This design was run with modified .lib files in place of the original ASAP7 PDK's. Gate delays, capacitances and power were changed (see the excerpt below), so these are not the results of the original ASAP7. The PDK's .lef, .gds and wire RC files are unchanged.

===== src/rtl/cpu_pkg.sv =====
// Shared CPU definitions: T-cycle phase constants, default bus widths,
// the NOP opcode and the program-counter source selector.
package cpu_pkg;

    localparam int ADDR_W_DEFAULT = 16;
    localparam int DATA_W_DEFAULT = 8;

    localparam logic [1:0] T_COMPLETE = 2'd0;
    localparam logic [1:0] T_ADVANCE  = 2'd1;
    localparam logic [1:0] T_CAPTURE  = 2'd2;

    localparam logic [7:0] NOP_OPCODE = 8'h00;

    typedef enum logic [1:0] {
        PC_INC  = 2'd0,
        PC_JUMP = 2'd1,
        PC_REL  = 2'd2,
        PC_HOLD = 2'd3
    } pc_next_e;

endpackage


===== src/rtl/cpu_bus_watchdog.sv =====
// Counts clocks spent stalled on the bus and flags a forced completion
// once the count reaches STALL_LIMIT (STALL_LIMIT of 0 disables the timeout).
module cpu_bus_watchdog
    import cpu_pkg::*;
#(
    parameter int STALL_LIMIT = 255
) (
    input  logic clk,
    input  logic reset,
    input  logic clear,
    input  logic enable,
    output logic timeout
);

    localparam int CNT_W = (STALL_LIMIT == 0) ? 1 : $clog2(STALL_LIMIT + 1);
    localparam logic [CNT_W-1:0] LIMIT   = CNT_W'(STALL_LIMIT);
    localparam logic [CNT_W-1:0] CNT_MAX = {CNT_W{1'b1}};

    logic [CNT_W-1:0] count;

    assign timeout = (STALL_LIMIT != 0) && enable && (count == LIMIT);

    // Saturates rather than wrapping so a disabled watchdog can stall forever.
    always_ff @(posedge clk) begin
        if (reset || clear || timeout) begin
            count <= '0;
        end else if (enable && (count != CNT_MAX)) begin
            count <= count + CNT_W'(1);
        end
    end

endmodule


===== src/rtl/cpu_bus_sequencer.sv =====
// T-cycle sequencer and external bus master: one access per M-cycle
// (capture at t2, strobes through t3/t0, complete at t0), with stall and timeout.
module cpu_bus_sequencer
    import cpu_pkg::*;
#(
    parameter int                ADDR_W      = ADDR_W_DEFAULT,
    parameter int                DATA_W      = DATA_W_DEFAULT,
    parameter int                STALL_LIMIT = 255,
    parameter logic [DATA_W-1:0] RESET_IR    = DATA_W'(NOP_OPCODE)
) (
    input  logic              clk,
    input  logic              reset,
    input  logic              mem_enable,
    input  logic              mem_write,
    input  logic              inst_load,
    input  logic [ADDR_W-1:0] mem_addr,
    input  logic [DATA_W-1:0] mem_wdata,
    output logic [1:0]        t_cycle,
    output logic              stall,
    output logic [DATA_W-1:0] instruction_register,
    output logic [DATA_W-1:0] mem_rdata,
    output logic [ADDR_W-1:0] bus_addr,
    output logic [DATA_W-1:0] bus_wdata,
    output logic              bus_rd,
    output logic              bus_wr,
    input  logic [DATA_W-1:0] bus_rdata,
    input  logic              bus_ready,
    output logic              bus_timeout
);

    logic              ld_ir;
    logic              access_at_t0;
    logic              stall_raw;
    logic              timeout;
    logic              complete;
    logic [DATA_W-1:0] read_value;

    // bus_ready only matters while an access is waiting in its completion phase.
    assign access_at_t0 = (bus_rd || bus_wr) && (t_cycle == T_COMPLETE);
    assign stall_raw    = access_at_t0 && !bus_ready;
    assign stall        = stall_raw && !timeout;
    assign complete     = access_at_t0 && (bus_ready || timeout);
    assign read_value   = timeout ? {DATA_W{1'b1}} : bus_rdata;

    cpu_bus_watchdog #(
        .STALL_LIMIT(STALL_LIMIT)
    ) u_watchdog (
        .clk    (clk),
        .reset  (reset),
        .clear  (complete),
        .enable (stall_raw),
        .timeout(timeout)
    );

    always_ff @(posedge clk) begin
        if (reset) begin
            t_cycle              <= T_COMPLETE;
            bus_rd               <= 1'b0;
            bus_wr               <= 1'b0;
            bus_addr             <= '0;
            bus_wdata            <= '0;
            mem_rdata            <= '0;
            instruction_register <= RESET_IR;
            ld_ir                <= 1'b0;
            bus_timeout          <= 1'b0;
        end else begin
            bus_timeout <= timeout;

            if (!stall) begin
                t_cycle <= t_cycle + 2'd1;
            end

            // Control outputs are settled by t2, so the access is latched here.
            if (t_cycle == T_CAPTURE) begin
                bus_rd <= mem_enable && !mem_write;
                bus_wr <= mem_enable && mem_write;
                ld_ir  <= inst_load;
                if (mem_enable) begin
                    bus_addr  <= mem_addr;
                    bus_wdata <= mem_wdata;
                end
            end

            if (complete) begin
                bus_rd <= 1'b0;
                bus_wr <= 1'b0;
                if (bus_rd) begin
                    mem_rdata <= read_value;
                    if (ld_ir) begin
                        instruction_register <= read_value;
                    end
                end
            end
        end
    end

endmodule


===== config.mk =====
export PLATFORM = asap7
export DESIGN_NAME = cpu_bus_sequencer
export DESIGN_NICKNAME = d
export VERILOG_FILES = /design/src/rtl/cpu_pkg.sv /design/src/rtl/cpu_bus_watchdog.sv /design/src/rtl/cpu_bus_sequencer.sv
export SDC_FILE = /design/constraint.sdc
export NUM_CORES = 1
export LEC_CHECK = 0
export ABC_AREA = 0
export BC_NLDM_LIB_FILES = /design/modified/asap7sc7p5t_AO_RVT_FF_nldm_211120.lib /design/modified/asap7sc7p5t_INVBUF_RVT_FF_nldm_220122.lib /design/modified/asap7sc7p5t_OA_RVT_FF_nldm_211120.lib /design/modified/asap7sc7p5t_SIMPLE_RVT_FF_nldm_211120.lib /design/modified/asap7sc7p5t_SEQ_RVT_FF_nldm_220123.lib
export BUFFER_PORTS_ARGS = -buffer_cell BUFx2_ASAP7_75t_R
export CORE_UTILIZATION = 48
export CORNER = BC
export CTS_CLUSTER_DIAMETER = 30
export DETAILED_ROUTE_END_ITERATION = 6
export PLACE_DENSITY = 0.75
export SLEW_MARGIN = 5
export SYNTH_ARGS = -nofsm -noshare
export SYNTH_HDL_FRONTEND = slang
export SYNTH_SLANG_ARGS = --single-unit

===== constraint.sdc =====
# times in ps, capacitances in fF
create_clock -name clk -period 310 [get_ports clk]
set_input_delay 93 -clock clk [delete_from_list [all_inputs] [get_ports clk]]
set_output_delay 93 -clock clk [all_outputs]
set_load 5 [all_outputs]

===== asap7_excerpts/config.mk =====
# Some lines of asap7/config.mk
# A value set with ?= is a default, which the design's own settings replace.
export DONT_USE_CELLS          = *x1p*_ASAP7* *xp*_ASAP7*
export DONT_USE_CELLS          += SDF* ICG*
export IO_PLACER_H             ?= M4
export IO_PLACER_V             ?= M5
export MIN_ROUTING_LAYER       ?= M2
export MIN_CLK_ROUTING_LAYER   ?= M4
export MAX_ROUTING_LAYER       ?= M7

===== asap7_excerpts/tech.lef =====
# Some lines of asap7/lef/asap7_tech_1x_201209.lef
LAYER M2
  TYPE ROUTING ;
  DIRECTION HORIZONTAL ;
  WIDTH 0.018 ;
  PITCH 0.045 0.036 ;
END M2
LAYER M3
  TYPE ROUTING ;
  DIRECTION VERTICAL ;
  PITCH 0.036 ;
  WIDTH 0.018 ;
END M3
LAYER M4
  TYPE ROUTING ;
  DIRECTION HORIZONTAL ;
  PITCH 0.048 ;
  WIDTH 0.024 ;
END M4
LAYER M5
  TYPE ROUTING ;
  DIRECTION VERTICAL ;
  PITCH 0.048 ;
  WIDTH 0.024 ;
END M5
LAYER M6
  TYPE ROUTING ;
  DIRECTION HORIZONTAL ;
  PITCH 0.064 ;
  WIDTH 0.032 ;
END M6
LAYER M7
  TYPE ROUTING ;
  DIRECTION VERTICAL ;
  PITCH 0.064 ;
  WIDTH 0.032 ;
  TYPE ROUTING ;
  DIRECTION VERTICAL ;
END M7
# Some lines of asap7/lef/asap7sc7p5t_28_R_1x_220121a.lef
SITE asap7sc7p5t
  CLASS CORE ;
  SIZE 0.054 BY 0.270 ;
END asap7sc7p5t

===== asap7_excerpts/setRC.tcl =====
# Some lines of asap7/setRC.tcl
# kohm/um and fF/um, for estimates until the routed wires are extracted.
set_layer_rc -layer M2 -resistance 4.62311E-02 -capacitance 1.84542E-01
set_layer_rc -layer M3 -resistance 3.63251E-02 -capacitance 1.53955E-01
set_layer_rc -layer M4 -resistance 2.03083E-02 -capacitance 1.89434E-01
set_layer_rc -layer M5 -resistance 1.93005E-02 -capacitance 1.71593E-01
set_layer_rc -layer M6 -resistance 1.18619E-02 -capacitance 1.76146E-01
set_layer_rc -layer M7 -resistance 1.25311E-02 -capacitance 1.47030E-01
set_wire_rc -signal -resistance 3.23151E-02 -capacitance 1.73323E-01
set_wire_rc -clock -resistance 5.13971E-02 -capacitance 1.44549E-01

===== asap7_excerpts/modified/cells.lib =====
/* modified .lib: these are not the original PDK's values */
/* Excerpt of the modified library that the flow read. Cells: for some kinds of gate, the type with
   the most total area after synthesis of run 1. It also covers part of the worst setup path after
   layout of run 1. Delay tables are given for some arcs of that path, cut to the rows and columns
   near its slews and loads. The other tables are samples, cut to their first index points. All
   files have the units and conditions of the first. Everything else is left out. */
/* /design/modified/asap7sc7p5t_AO_RVT_FF_nldm_211120.lib (modified) */
library (asap7sc7p5t_AO_RVT_FF_nldm_211120) {
  delay_model : table_lookup;
  capacitive_load_unit (1,ff);
  leakage_power_unit : "1pW";
  time_unit : "1ps";
  voltage_unit : "1V";
  input_threshold_pct_fall : 50;
  input_threshold_pct_rise : 50;
  nom_voltage : 0.77;
  output_threshold_pct_fall : 50;
  output_threshold_pct_rise : 50;
  slew_lower_threshold_pct_fall : 10;
  slew_lower_threshold_pct_rise : 10;
  slew_upper_threshold_pct_fall : 90;
  slew_upper_threshold_pct_rise : 90;
  lu_table_template (delay_template_7x7_x1) {
    variable_1 : input_net_transition;
    variable_2 : total_output_net_capacitance;
  }
  power_lut_template (power_template_7x7_x1) {
    variable_1 : input_transition_time;
    variable_2 : total_output_net_capacitance;
  }
  cell (AOI221x1_ASAP7_75t_R) {
    area : 0.20412;
    leakage_power () {
      value : 111.387;
    }
    pin (Y) {
      direction : output;
      function : "(!A1 * !B1 * !C) + (!A1 * !B2 * !C) + (!A2 * !B1 * !C) + (!A2 * !B2 * !C)";
      timing () {
        related_pin : "A1";
        timing_sense : negative_unate;
        timing_type : combinational;
        cell_rise (delay_template_7x7_x1) {
          index_1 ("5, 10, 20");
          index_2 ("0.72, 1.44");
          values ( \
            "7.18494, 9.14116", \
            "7.90013, 9.88106", \
            "8.99738, 11.1226" \
          );
        }
      }
      internal_power () {
        related_pin : "C";
        when : "(!A1 * !A2 * !B1 * !B2)";
        rise_power (power_template_7x7_x1) {
          index_1 ("5, 10, 20");
          index_2 ("0.72, 1.44, 2.88");
          values ( \
            "0.269243, 0.272524, 0.275363", \
            "0.262665, 0.266058, 0.267642", \
            "0.261853, 0.264356, 0.26726" \
          );
        }
      }
    }
    pin (A1) {
      direction : input;
      capacitance : 0.965906;
    }
    pin (A2) {
      direction : input;
      capacitance : 0.920412;
    }
    pin (B1) {
      direction : input;
      capacitance : 0.968277;
    }
    pin (B2) {
      direction : input;
      capacitance : 0.927826;
    }
    pin (C) {
      direction : input;
      capacitance : 0.943808;
    }
  }
}
/* /design/modified/asap7sc7p5t_INVBUF_RVT_FF_nldm_220122.lib (modified) */
library (asap7sc7p5t_INVBUF_RVT_FF_nldm_211120) {
  lu_table_template (delay_template_7x7_x1) {
    variable_1 : input_net_transition;
    variable_2 : total_output_net_capacitance;
  }
  cell (BUFx2_ASAP7_75t_R) {
    area : 0.0729;
    pin (Y) {
      direction : output;
      function : "A";
      timing () {
        related_pin : "A";
        timing_sense : positive_unate;
        timing_type : combinational;
        cell_fall (delay_template_7x7_x1) {
          index_1 ("5, 10, 20");
          index_2 ("2.88, 5.76, 11.52");
          values ( \
            "19.975, 24.8589, 33.7446", \
            "22.0737, 26.9201, 35.8031", \
            "26.0856, 30.9354, 39.7645" \
          );
        }
      }
    }
    pin (A) {
      direction : input;
      capacitance : 0.490486;
    }
  }
  cell (BUFx6f_ASAP7_75t_R) {
    area : 0.1458;
    leakage_power () {
      value : 440.972;
    }
    pin (Y) {
      direction : output;
      function : "A";
    }
    pin (A) {
      direction : input;
      capacitance : 1.13319;
    }
  }
  cell (INVx1_ASAP7_75t_R) {
    area : 0.04374;
    leakage_power () {
      value : 38.4871;
    }
    pin (Y) {
      direction : output;
      function : "!A";
      timing () {
        related_pin : "A";
        timing_sense : negative_unate;
        timing_type : combinational;
        cell_rise (delay_template_7x7_x1) {
          index_1 ("5, 10");
          index_2 ("0.72, 1.44, 2.88");
          values ( \
            "5.09658, 7.03448, 10.8292", \
            "6.54694, 8.68469, 12.4623" \
          );
        }
      }
    }
    pin (A) {
      direction : input;
      capacitance : 0.683716;
    }
  }
}
/* /design/modified/asap7sc7p5t_OA_RVT_FF_nldm_211120.lib (modified) */
library (asap7sc7p5t_OA_RVT_FF_nldm_211120) {
  lu_table_template (delay_template_7x7_x1) {
    variable_1 : input_net_transition;
    variable_2 : total_output_net_capacitance;
  }
  power_lut_template (power_template_7x7_x1) {
    variable_1 : input_transition_time;
    variable_2 : total_output_net_capacitance;
  }
  cell (OA211x2_ASAP7_75t_R) {
    area : 0.11664;
    leakage_power () {
      value : 107.673;
    }
    pin (Y) {
      direction : output;
      function : "(A1 * B * C) + (A2 * B * C)";
      timing () {
        related_pin : "A1";
        timing_sense : positive_unate;
        timing_type : combinational;
        cell_rise (delay_template_7x7_x1) {
          index_1 ("5, 10");
          index_2 ("1.44, 2.88, 5.76");
          values ( \
            "23.4244, 26.9146, 32.6792", \
            "25.1422, 28.5167, 34.3089" \
          );
        }
      }
      internal_power () {
        related_pin : "C";
        when : "(!A1 * A2 * B)";
        rise_power (power_template_7x7_x1) {
          index_1 ("5, 10");
          index_2 ("1.44, 2.88");
          values ( \
            "0.239452, 0.245712", \
            "0.237232, 0.24328" \
          );
        }
      }
    }
    pin (A1) {
      direction : input;
      capacitance : 0.676458;
    }
    pin (A2) {
      direction : input;
      capacitance : 0.713024;
    }
    pin (B) {
      direction : input;
      capacitance : 0.546271;
    }
    pin (C) {
      direction : input;
      capacitance : 0.559076;
    }
  }
}
/* /design/modified/asap7sc7p5t_SIMPLE_RVT_FF_nldm_211120.lib (modified) */
library (asap7sc7p5t_SIMPLE_RVT_FF_nldm_250407) {
  lu_table_template (delay_template_7x7) {
    variable_1 : input_net_transition;
    variable_2 : total_output_net_capacitance;
  }
  cell (AND2x4_ASAP7_75t_R) {
    area : 0.1458;
    pin (Y) {
      direction : output;
      function : "(A * B)";
      timing () {
        related_pin : "B";
        timing_sense : positive_unate;
        timing_type : combinational;
        cell_fall (delay_template_7x7) {
          index_1 ("10, 20");
          index_2 ("2.88, 5.76, 11.52");
          values ( \
            "12.6496, 14.5121, 17.7076", \
            "15.2757, 17.1378, 20.3479" \
          );
        }
      }
    }
    pin (A) {
      direction : input;
      capacitance : 1.27497;
    }
    pin (B) {
      direction : input;
      capacitance : 1.22865;
    }
  }
  cell (AND3x1_ASAP7_75t_R) {
    area : 0.08748;
    cell_leakage_power : 110.91;
    leakage_power () {
      value : 110.91;
    }
    pin (Y) {
      direction : output;
      function : "(A * B * C)";
    }
    pin (A) {
      direction : input;
      capacitance : 0.738254;
    }
    pin (B) {
      direction : input;
      capacitance : 0.692065;
    }
    pin (C) {
      direction : input;
      capacitance : 0.729321;
    }
  }
  cell (NAND2x1_ASAP7_75t_R) {
    area : 0.08748;
    cell_leakage_power : 71.5623;
    leakage_power () {
      value : 71.5623;
    }
    pin (Y) {
      direction : output;
      function : "(!A) + (!B)";
      timing () {
        related_pin : "A";
        timing_sense : negative_unate;
        timing_type : combinational;
        cell_rise (delay_template_7x7) {
          index_1 ("5, 10");
          index_2 ("0.72, 1.44, 2.88");
          values ( \
            "6.35905, 8.0009, 11.1924", \
            "7.70306, 9.35472, 12.568" \
          );
        }
      }
    }
    pin (A) {
      direction : input;
      capacitance : 1.04661;
    }
    pin (B) {
      direction : input;
      capacitance : 1.04813;
    }
  }
  cell (NOR2x1_ASAP7_75t_R) {
    area : 0.08748;
    cell_leakage_power : 44.9554;
    leakage_power () {
      value : 44.9554;
    }
    pin (Y) {
      direction : output;
      function : "(!A * !B)";
      timing () {
        related_pin : "A";
        timing_sense : negative_unate;
        timing_type : combinational;
        cell_rise (delay_template_7x7) {
          index_1 ("5, 10, 20");
          index_2 ("0.72, 1.44");
          values ( \
            "8.64918, 11.0573", \
            "10.2028, 12.6877", \
            "12.2043, 15.167" \
          );
        }
      }
    }
    pin (A) {
      direction : input;
      capacitance : 1.3618;
    }
    pin (B) {
      direction : input;
      capacitance : 1.38024;
    }
  }
  cell (OR2x4_ASAP7_75t_R) {
    area : 0.11664;
    pin (Y) {
      direction : output;
      function : "(A) + (B)";
      timing () {
        related_pin : "A";
        timing_sense : positive_unate;
        timing_type : combinational;
        cell_fall (delay_template_7x7) {
          index_1 ("5, 10, 20, 40");
          index_2 ("5.76, 11.52");
          values ( \
            "25.8642, 30.4822", \
            "27.0615, 31.6742", \
            "29.3983, 34.0244", \
            "33.6757, 38.3275" \
          );
        }
      }
    }
    pin (A) {
      direction : input;
      capacitance : 0.544365;
    }
    pin (B) {
      direction : input;
      capacitance : 0.543327;
    }
  }
  cell (OR4x1_ASAP7_75t_R) {
    area : 0.10206;
    cell_leakage_power : 82.631;
    leakage_power () {
      value : 82.631;
    }
    pin (Y) {
      direction : output;
      function : "(A) + (B) + (C) + (D)";
    }
    pin (A) {
      direction : input;
      capacitance : 0.624084;
    }
    pin (B) {
      direction : input;
      capacitance : 0.582963;
    }
    pin (C) {
      direction : input;
      capacitance : 0.581717;
    }
    pin (D) {
      direction : input;
      capacitance : 0.598921;
    }
  }
}
/* /design/modified/asap7sc7p5t_SEQ_RVT_FF_nldm_220123.lib (modified) */
library (asap7sc7p5t_SEQ_RVT_FF_nldm_220123) {
  lu_table_template (delay_template_7x7) {
    variable_1 : input_net_transition;
    variable_2 : total_output_net_capacitance;
  }
  power_lut_template (passive_power_template_7x1) {
    variable_1 : input_transition_time;
  }
  cell (DFFHQNx1_ASAP7_75t_R) {
    area : 0.2916;
    leakage_power () {
      value : 244.131;
    }
    pin (QN) {
      direction : output;
      function : "IQN";
      timing () {
        related_pin : "CLK";
        timing_sense : non_unate;
        timing_type : rising_edge;
        cell_fall (delay_template_7x7) {
          index_1 ("40, 80, 160");
          index_2 ("0.72, 1.44, 2.88");
          values ( \
            "43.2207, 47.0311, 53.2055", \
            "48.7535, 52.5672, 58.7382", \
            "55.9614, 59.7528, 65.9275" \
          );
        }
      }
    }
    pin (CLK) {
      direction : input;
      capacitance : 0.54811;
      internal_power () {
        when : "(!D * !QN)";
        fall_power (passive_power_template_7x1) {
          index_1 ("5, 10");
          values ( \
            "0.59125, 0.586477" \
          );
        }
      }
    }
    pin (D) {
      direction : input;
      capacitance : 0.652417;
    }
    ff (IQN,IQNN) {
      clocked_on : "CLK";
      next_state : "!D";
    }
  }
}

(results with the modified .lib)
# [The excerpt's cells in the synthesized netlist of run 1]
[synth_cell_usage] lib_cell="DFFHQNx1" count=54 area_um2=15.746
[synth_cell_usage] lib_cell="AOI221x1" count=17 area_um2=3.470
[synth_cell_usage] lib_cell="OA211x2" count=26 area_um2=3.033
[synth_cell_usage] lib_cell="INVx1" count=64 area_um2=2.799
[synth_cell_usage] lib_cell="NAND2x1" count=30 area_um2=2.624
[synth_cell_usage] lib_cell="BUFx6f" count=5 area_um2=0.729
[synth_cell_usage] lib_cell="BUFx2" count=8 area_um2=0.583
[synth_cell_usage] lib_cell="AND3x1" count=6 area_um2=0.525
[synth_cell_usage] lib_cell="OR4x1" count=3 area_um2=0.306
[synth_cell_usage] lib_cell="NOR2x1" count=3 area_um2=0.262
[synth_cell_usage] lib_cell="AND2x4" count=1 area_um2=0.146
[synth_cell_usage] lib_cell="OR2x4" count=1 area_um2=0.117
[synth_cell_usage] lib_cell="other types (18)" count=38 area_um2=4.389
[synth_cell_usage] lib_cell="total" count=256 area_um2=34.730

# [Worst setup path after layout of run 1, arc by arc]
# With extracted wires. A load is pins plus wire; the timer also models wire resistance, so a delay can differ from the table's value at that load.
[layout_path_start] path_type="flip-flop to output port" launch_clock_arrival_ps=56.5
[layout_arcs] lib_cell="DFFHQNx1" arc="CLK -> QN" edges="rise -> fall" input_wire_delay_ps=0.0 input_slew_ps=48.8 fanout=2 output_load_fF=1.72 arc_delay_ps=49.4
[layout_arcs] lib_cell="OR4x2" arc="D -> Y" edges="fall -> fall" input_wire_delay_ps=0.2 input_slew_ps=20.4 fanout=2 output_load_fF=1.48 arc_delay_ps=33.7
[layout_arcs] lib_cell="OR2x4" arc="A -> Y" edges="fall -> fall" input_wire_delay_ps=0.2 input_slew_ps=11.8 fanout=7 output_load_fF=7.58 arc_delay_ps=28.6
[layout_arcs] lib_cell="AND2x4" arc="B -> Y" edges="fall -> fall" input_wire_delay_ps=0.7 input_slew_ps=17.5 fanout=3 output_load_fF=3.32 arc_delay_ps=14.8
[layout_arcs] lib_cell="BUFx2" arc="A -> Y" edges="fall -> fall" input_wire_delay_ps=0.3 input_slew_ps=7.0 fanout=1 output_load_fF=5.14 arc_delay_ps=24.4
[layout_path_end] t_arrival_ps=209.0 t_required_ps=217.0 setup_slack_ps=8.0

(results with the modified .lib)
==> results.toml, run 1 <==
[status]
run_status = "complete, no violations"

[place]
dp_hpwl_um = 488
dpl-instance-area_um2 = 41.1
dp.cells = 387
gp_congestion = 0.523
io_buffers = 83

[floorplan]
rows = 31
floorplan.initialDensity_pct = 48.9
num_io_pins = 84
chipWidth_um = 10.5
fp.dieArea_um2 = 110
fp.coreArea_um2 = 71.0
fp.dieH_um = 10.5

[sta]
hold_violations = 0
rsz0062_at_grt = "no"
slew_headroom_pct = 63.4
max_freq_mhz = 3310
setup-violations-final = 0
tightest_slew_ps = 117
finClkSkew_ps = 5.91
fin_setup_tns_ps = 0
slew_viol_final = 0
fin_crit_ps = 302
finalCritPeriodShare_pct = 97.4

[final_layout]
fin_area_um2 = 42.5
fin_nets = 378
drive_gt1_share_pct = 41.6
diodes = 0
final_common_cell = "BUFx2"
final_cell_mix = "88 x BUFx2, 64 x INVx1, 53 x DFFHQNx1"
utilization_pct = 59.9
num-fill-cells = 399
seq_area_um2 = 15.8
multi_input_area_um2 = 14.3
syn_to_final_growth_pct = 22.4
instances_no_fill = 403

[critical_path]
start_kind = "flop"
r2r_start = "t_cycle[0]$_SDFFE_PP0N_"
cp_slowest_cell = "DFFHQNx1"
end_kind = "output port"
cp_num_buf_inv = 1
crit_path_max_incr_delay_ps = 49
crit_chain = "OR4x2, OR2x4, AND2x4, BUFx2"
crit_required_ps = 217
crit_fanout = 7
cp_top_family = "simple AND/OR/NAND/NOR gates"
path_class = "flop to output port"
arrival_ps = 209
cp-startpoint = "u_watchdog.count[0]$_SDFFE_PP0P_"

[synth]
syn_inst = 256
synth_seq_area_share_pct = 45.3
synth_warnings = 1
syn_avg_cell_area_um2 = 0.136
synth_seq_cells = 54
syn_area_um2 = 34.7
ys.flop_type = "DFFHQNx1"
synth_cell_type_count = 30
synth_nets = 294
async_flop_share_pct = 0

[grt]
grt_use_total_pct = 7.43
grt_max_degree = 50
overflow = 0
grt_pass1_vias = 2395
grt_pass1_wl_um = 1080

[clock_network]
cts_root_buf = "BUFx2"
numCtsBuffers = 5
clk_pin_slew_worst_paths_ps = 49
clock_latency_ps = 56
htreeDepth = 2
cts_tree = "built"
hold_buffers = 0
ctsLongestPathBuffers = 2
clkSinkCount = 54

[route]
dr.pass1.iters = 5
wl_um = 658
wl_per_cell_um = 1.63
antenna_left = 0
via_per_inst = 6.22
dr.first_iter.drc_count = 81
drc = 0
num_vias = 2505

[pwr]
irDropWorstVdd_mv = 2.91
p_per_area_mw_per_mm2 = 10800
p_total_mw = 0.459
leakagePower_nw = 37.2

[hold_path]
hold_start = "instruction_register[6]$_SDFFE_PP0P_"
hp-class = "flop to flop"

[job]
cap_violations = 0
==> final cells by class <==
type,instances,area share (%)
Clock buffer,6,1.20
Clock inverter,2,0.480
Inverter,65,6.79
Multi-Input combinational cell,120,33.6
Sequential cell,54,37.1
Tap cell,62,4.25
Timing Repair Buffer,94,16.6
==> through the flow <==
| step | setup WS (ps) | hold WS, ps |
|---|---|---|
| after floorplan | 62.7 | 33.8 |
| after global placement | 26.0 | 35.9 |
| after detailed placement | 26.2 | 36.0 |
| after CTS | 3.37 | 42.7 |
| after global routing | 2.74 | 43.4 |
| final | 8.01 | 42.2 |
==> registers in the layout, summed over array words and instances (netlist names), 2 cells and up <==
| signal | count |
|---|---|
| mem_rdata | 8 |
| instruction_register | 8 |
| bus_wdata | 8 |
| bus_addr | 16 |
| u_watchdog.count | 8 |
| t_cycle | 2 |
==> logic make-up (layout without fill, tap and decap cells) <==
logic type / Yosys count / count (layout) / synth area share [%]
flops: 54 / 54 / 45.3
compound gates: 61 / 61 / 24.6
simple gates: 59 / 59 / 16.5
buf+inv: 82 / 167 / 13.6
==> synth_stat cells (2+ instances only) <==
cell type / n / area share [%]
AND2x2: 3 / 0.76
AND4x1: 2 / 0.59
NAND2x1: 30 / 7.6
OAI21x1: 2 / 0.67
OR3x1: 2 / 0.50
AOI221x1: 17 / 10
INVx1: 64 / 8.1
AND5x1: 2 / 0.67
NAND3x1: 3 / 1.4
BUFx2: 8 / 1.7
AOI21x1: 4 / 1.3
OA21x2: 3 / 0.88
AND3x1: 6 / 1.5
NOR2x1: 3 / 0.76
BUFx6f: 5 / 2.1
OR4x1: 3 / 0.88
OA211x2: 26 / 8.7
AO21x1: 6 / 1.5
DFFHQNx1: 54 / 45
BUFx3: 3 / 0.76
==> worst paths after layout <==
path / to / slack [ps] / cells after the start
setup reg to reg: bus_wdata[7]$_SDFFE_PP0P_ / 97 / 6
hold reg to reg: instruction_register[6]$_SDFFE_PP0P_ / 42 / 1
hold / removal: instruction_register[6]$_SDFFE_PP0P_ / 42 / 1
setup / recovery: stall / 8 / 4
==> layer usage <==
layer	wire length, um	track usage (%)	vias to the layer above
M7	0	0	-
M6	0	0	0
M5	43	3.14	0
M4	47	2.50	65
M3	312	14.2	139
M2	255	16.5	1290
M1	-	-	1011
==> power by group <==
part           internal, mW  switching, mW
registers             0.223        0.00574
clock network        0.0538         0.0921
logic                0.0404         0.0438
==> repair_timing <==
item | in CTS | in global routing
setup buffers | 7 | 1
resized for setup | 2 | 0
pin swaps | 2 | 0
endpoints found under the setup margin | 1 | 1
No activity file was read; power rests on OpenSTA's default activity.
==> inputs of run 2 (changes only) <==
--- a/config.mk
+++ b/config.mk
@@ -10,10 +10,13 @@
 export BUFFER_PORTS_ARGS = -buffer_cell BUFx2_ASAP7_75t_R
 export CORE_UTILIZATION = 48
 export CORNER = BC
+export CTS_BUF_LIST = BUFx8_ASAP7_75t_R BUFx16f_ASAP7_75t_R
 export CTS_CLUSTER_DIAMETER = 30
 export DETAILED_ROUTE_END_ITERATION = 6
 export PLACE_DENSITY = 0.75
 export SLEW_MARGIN = 5
 export SYNTH_ARGS = -nofsm -noshare
 export SYNTH_HDL_FRONTEND = slang
+export SYNTH_HIERARCHICAL = 1
+export SYNTH_MINIMUM_KEEP_SIZE = 0
 export SYNTH_SLANG_ARGS = --single-unit
(results with the modified .lib)
==> run 2 against run 1 <==
Net effect:
- the run now ends with setup timing unresolved
- sequential cell count is the same
- synthesized cell count shrank 2.0%
- register-to-register slack lost 51 ps
- worst hold slack lost 4.8 ps
- final area grew 5.0%
- sequential power is essentially flat
- critical path depth grew 5
- non-clock buffer count grew 10
- largest cell class unchanged
- highest routed layer unchanged
==> results.toml, run 2 <==
[hold_path]
whs_path_depth = 1
hold_path_end = "u_watchdog/count[7]$_SDFFE_PP0P_"
hp-class = "flop to flop"
hold_start = "u_watchdog/count[7]$_SDFFE_PP0P_"

[critical_path]
cp_num_buf_inv = 2
r2r_slack_ps = 46
cpMostUsedCell = "NOR2x2"
arrival_ps = 231
cp_slowest_cell = "DFFHQNx1"
path_class = "flop to output port"
crit_required_ps = 217
crit_chain = "NAND2x2, AO21x2, NOR2x2, INVx2, OR4x1, NOR2x2, OR2x6, NOR2x2, BUFx6f"
timing.rr.end = "instruction_register[6]$_SDFFE_PP0P_"
end_kind = "output port"
crit_path_max_incr_delay_ps = 49
start_kind = "flop"
cp_top_family = "simple AND/OR/NAND/NOR gates"
crit_fanout = 2
r2r_start = "t_cycle[1]$_SDFFE_PP0N_"
rr_worst_depth = 11

[sta]
rsz0062_at_grt = "yes"
setup_ws_ps = -14.1
fin_crit_ps = 324
slew_headroom_pct = 78.0
setup-violations-final = 1
finClkSkew_ps = 2.41
finalCritPeriodShare_pct = 105
slew_viol_final = 0
max_freq_mhz = 3090
fin_setup_tns_ps = -14.1
tightest_slew_ps = 70.4
hold_violations = 0

[floorplan]
fp.dieH_um = 10.7
chipWidth_um = 10.7
fp.coreArea_um2 = 72.3
floorplan.initialDensity_pct = 49.9
rows = 31
num_io_pins = 84
fp.dieArea_um2 = 114

[clock_network]
numCtsBuffers = 5
clk_pin_slew_worst_paths_ps = 19
ctsLongestPathBuffers = 2
cts_root_buf = "BUFx8"
cts_tree = "built"
clkSinkCount = 54
hold_buffers = 0
clock_latency_ps = 48
htreeDepth = 2

[pwr]
p_switching_mw = 0.160
intPower_mw = 0.383
leakagePower_nw = 40.2
irDropWorstVdd_mv = 4.45
p_per_area_mw_per_mm2 = 12100
p_sw_share_pct = 29.4
pwr-share-clk_pct = 36.9
seqPwrFrac_pct = 42.1
power_frac_comb_pct = 21.0

[grt]
overflow = 0
grt_max_degree = 30
grt_use_total_pct = 7.98
grt_pass1_vias = 2670
grt_pass1_wl_um = 1190

[synth]
syn_avg_cell_area_um2 = 0.144
synth_seq_cells = 54
synth_top_area_share_pct = 43.6
synth_warnings = 33
syn_inst = 251
synth_nets = 289
synth_cell_type_count = 30
netlist_top_cells_area = "DFFHQNx1 44%, OA211x2 9.4%, AOI221x1 9.0%"
synth_seq_area_share_pct = 43.6
ys_top_cells_by_count = "54 x DFFHQNx1, 49 x INVx1, 29 x OA211x2, 29 x OR4x1, 16 x AOI221x1"
synth_most_common_cell = "DFFHQNx1"
syn_area_um2 = 36.1
ys.flop_type = "DFFHQNx1"
synth.largest_area_cell = "DFFHQNx1"
async_flop_share_pct = 0

[job]
cap_violations = 0

[route]
antenna_left = 0
via_per_inst = 6.55
dr.pass1.iters = 3
wl_um = 731
wl_per_cell_um = 1.80
dr.first_iter.drc_count = 81
num_vias = 2651
drc = 0

[final_layout]
final_cell_mix = "82 x BUFx2, 54 x DFFHQNx1, 49 x INVx1"
multi_input_area_um2 = 15.5
final_common_cell = "BUFx2"
largest_reg_flops = 16
num-fill-cells = 406
seq_area_um2 = 15.7
fin_nets = 380
regMostFlops = "bus_addr"
drive_gt1_share_pct = 47.2
diodes = 0
syn_to_final_growth_pct = 23.6
instances_no_fill = 405
utilization_pct = 61.7

[place]
dp.cells = 393
gp_congestion = 0.549
dp_hpwl_um = 525
io_buffers = 83

[status]
violations = "setup timing"
run_status = "finished with violations"
[run 2: power by group through the flow]
stage | clock [mW] | sequential, mW | combinational, mW
after floorplan | 0 | 0.237 | 0.0908
after global placement | 0 | 0.237 | 0.111
after detailed placement | 0 | 0.237 | 0.111
after CTS | 0.201 | 0.228 | 0.113
after global routing | 0.207 | 0.229 | 0.118
final | 0.200 | 0.228 | 0.114
[run 2: through the flow]
| stage | worst slack (ps) | area (um2) | hold slack (ps) | total power [mW] |
|---|---|---|---|---|
| after floorplan | -42.7 | 36.6 | 35.8 | 0.328 |
| after global placement | -13.1 | 43.1 | 36.9 | 0.348 |
| after detailed placement | -14.7 | 43.1 | 37.2 | 0.348 |
| after CTS | -14.7 | 44.5 | 37.6 | 0.542 |
| after global routing | -20.6 | 44.6 | 39.1 | 0.553 |
| final | -14.1 | 44.6 | 37.5 | 0.542 |
[run 2: cell families (layout without fill, tap and decap cells)]
logic type | after synthesis | after routing | synth area share, %
flip-flops | 54 | 54 | 43.6
AO/OA/AOI/OAI | 57 | 57 | 22.6
AND/OR/NAND/NOR | 66 | 66 | 19.1
buffers and inverters | 73 | 165 | 14.2
XOR/XNOR | 1 | 1 | 0.444
[run 2: metal layers]
metal	vias to the layer above	track usage, %	wire length, um
M7	-	0	0
M6	0	0	0
M5	0	3.64	47
M4	49	4.26	83
M3	157	14.6	325
M2	1383	17.0	275
M1	1062	-	-
[run 2: final cells by class]
cell class,instances,area share [%]
multi-input cells,124,34.8
well taps,62,4.05
clock buffers,5,1.96
repair buffers,104,17.8
flip-flops and latches,54,35.3
inverters,53,5.55
clock inverters,3,0.490
[run 2: worst max path at each step]
| stage | startpoint | to | cells past startpoint |
|---|---|---|---|
| CTS | t_cycle[1]$_SDFFE_PP0N_ | stall | 9 |
| floorplan | t_cycle[0]$_SDFFE_PP0N_ | stall | 12 |
| global placement | bus_ready | stall | 8 |
| global route | t_cycle[0]$_SDFFE_PP0N_ | stall | 9 |
| detailed placement | bus_ready | stall | 8 |
| finish | t_cycle[1]$_SDFFE_PP0N_ | stall | 9 |
[run 2: what timing repair did]
action,CTS,global route
gates resized for setup,3,0
setup buffers,3,1
pin swaps,5,0
endpoints found under the setup margin,1,1
hold endpoints to repair,0,0
==> inputs of run 3 (changes only) <==
--- a/config.mk
+++ b/config.mk
@@ -10,7 +10,7 @@
 export BUFFER_PORTS_ARGS = -buffer_cell BUFx2_ASAP7_75t_R
 export CORE_UTILIZATION = 48
 export CORNER = BC
-export CTS_BUF_LIST = BUFx8_ASAP7_75t_R BUFx16f_ASAP7_75t_R
+export CTS_BUF_LIST = BUFx4_ASAP7_75t_R BUFx8_ASAP7_75t_R BUFx16f_ASAP7_75t_R
 export CTS_CLUSTER_DIAMETER = 30
 export DETAILED_ROUTE_END_ITERATION = 6
 export PLACE_DENSITY = 0.75
(results with the modified .lib)
==> run 3 against run 2 <==
Net effect:
- the flow still finishes with violations (setup timing)
- clock skew rose by 1.1 ps
- clock power fell by 21%
- global-route usage barely moved
- wire length fell by 0.68%
- die area did not move
- critical endpoint unchanged
- largest cell class unchanged
- largest power group unchanged
==> results.toml, run 3 (synthesis gave the netlist of run 2 again) <==
[route]
drc = 0
wl_m4_um = 83
m3_wirelength_um = 320
num_vias = 2640
wl_per_cell_um = 1.79
wl_m2_um = 273
dr.first_iter.drc_count = 83
antenna_left = 0
via_per_inst = 6.52
wl_um = 726
dr.pass1.iters = 4

[grt]
grt_max_degree = 30
grt_pass1_wl_um = 1190
grt_pass1_vias = 2661
grt_use_total_pct = 7.97
overflow = 0

[floorplan]
fp.dieH_um = 10.7
rows = 31
floorplan.initialDensity_pct = 49.9
fp.coreArea_um2 = 72.3
chipWidth_um = 10.7
fp.dieArea_um2 = 114
num_io_pins = 84

[final_layout]
fin_nets = 380
syn_to_final_growth_pct = 22.9
drive_gt1_share_pct = 47.5
diodes = 0
final_cell_mix = "82 x BUFx2, 54 x DFFHQNx1, 48 x INVx1"
final_common_cell = "BUFx2"
instances_no_fill = 405
regMostFlops = "bus_addr"
utilization_pct = 61.4
num-fill-cells = 407
largest_reg_flops = 16

[clock_network]
htreeDepth = 2
clkSinkCount = 54
numCtsBuffers = 5
clock_latency_ps = 56
cts_root_buf = "BUFx4"
hold_buffers = 0
cts_tree = "built"
ctsLongestPathBuffers = 2
clk_pin_slew_worst_paths_ps = 29

[status]
run_status = "finished with violations"
violations = "setup timing"

[sta]
setup-violations-final = 1
slew_headroom_pct = 76.4
hold_violations = 0
max_freq_mhz = 2990
fin_crit_ps = 335
slew_viol_final = 0
finClkSkew_ps = 3.55
rsz0062_at_grt = "yes"
setup_ws_ps = -24.6
finalCritPeriodShare_pct = 108
tightest_slew_ps = 75.4
fin_setup_tns_ps = -24.6

[pwr]
irDropWorstVdd_mv = 3.66
p_total_mw = 0.502
leakagePower_nw = 39.8
p_per_area_mw_per_mm2 = 11300

[critical_path]
crit_chain = "NAND2x2, AO21x2, NOR2x2, INVx2, OR4x1, NOR2x2, OR2x6, NOR2x2, BUFx6f"
path_class = "flop to output port"
cpMostUsedCell = "NOR2x2"
crit_path_max_incr_delay_ps = 51
crit_fanout = 2
end_kind = "output port"
crit_required_ps = 217
start_kind = "flop"
arrival_ps = 242
cp_slowest_cell = "DFFHQNx1"

[hold_path]
hp-class = "flop to flop"

[place]
io_buffers = 83
dp_hpwl_um = 525
dp.cells = 393
pre_cts_ws_ps = -14.7
gp_congestion = 0.549

[job]
cap_violations = 0
-- run 3: cell types whose count changed in the layout (fill, tap and decap cells not counted) --
cell	delta
BUFx3	-1
BUFx4	+6
BUFx6f	+1
BUFx8	-5
INVx1	-1
-- run 3: report_power, final --
| group | internal [mW] | switching, mW | total, mW |
|---|---|---|---|
| sequential | 0.224 | 0.00408 | 0.228 |
| combinational | 0.0517 | 0.0628 | 0.115 |
| clock | 0.0701 | 0.0889 | 0.159 |
| total | 0.346 | 0.156 | 0.502 |
-- run 3: layout make-up --
type	count	area, um2	area share (%)
clock buffer	6	0.612	1.38
clock inverter	2	0.175	0.394
inverter	53	2.48	5.58
multi-input combinational	124	15.5	35.0
sequential	54	15.7	35.5
tap	62	1.81	4.07
timing repair buffer	104	8.02	18.1
-- run 3: stage by stage --
stage                     hold WS, ps  area (um2)
after floorplan                  35.8        36.6
after global placement           36.9        43.1
after detailed placement         37.2        43.1
after CTS                        38.3        44.2
after global routing             40.0        44.4
final                            38.0        44.4
-- run 3: worst paths after layout --
path,startpoint,end,slack [ps],cells after the start
worst min register to register,u_watchdog/count[7]$_SDFFE_PP0P_,u_watchdog/count[7]$_SDFFE_PP0P_,38,1
worst max-delay path,t_cycle[1]$_SDFFE_PP0N_,stall,-25,9
worst min-delay path,u_watchdog/count[7]$_SDFFE_PP0P_,u_watchdog/count[7]$_SDFFE_PP0P_,38,1
worst max register to register,t_cycle[1]$_SDFFE_PP0N_,instruction_register[6]$_SDFFE_PP0P_,43,11
-- run 3: critical path, delay by kind of cell, from the launching register on --
family | cells | cell delay, ps
AOI/OAI and AO/OA | 1 | 16
buffers and inverters | 2 | 25
DFF | 1 | 51
and+or+nand+nor | 6 | 90
-- run 3: what timing repair did --
item                       in CTS  in global routing
setup endpoints to repair       1                  1
gates resized for setup         3                  2
setup buffers                   3                  1
pin swaps                       5                  0
-- run 3: metal layers --
layer	share of wire, %	global-route usage [%]	vias to the layer above
M7	0	0	-
M6	0	0	0
M5	6.7	3.64	0
M4	11	4.26	51
M3	44	14.4	160
M2	38	17.1	1367
M1	-	-	1062
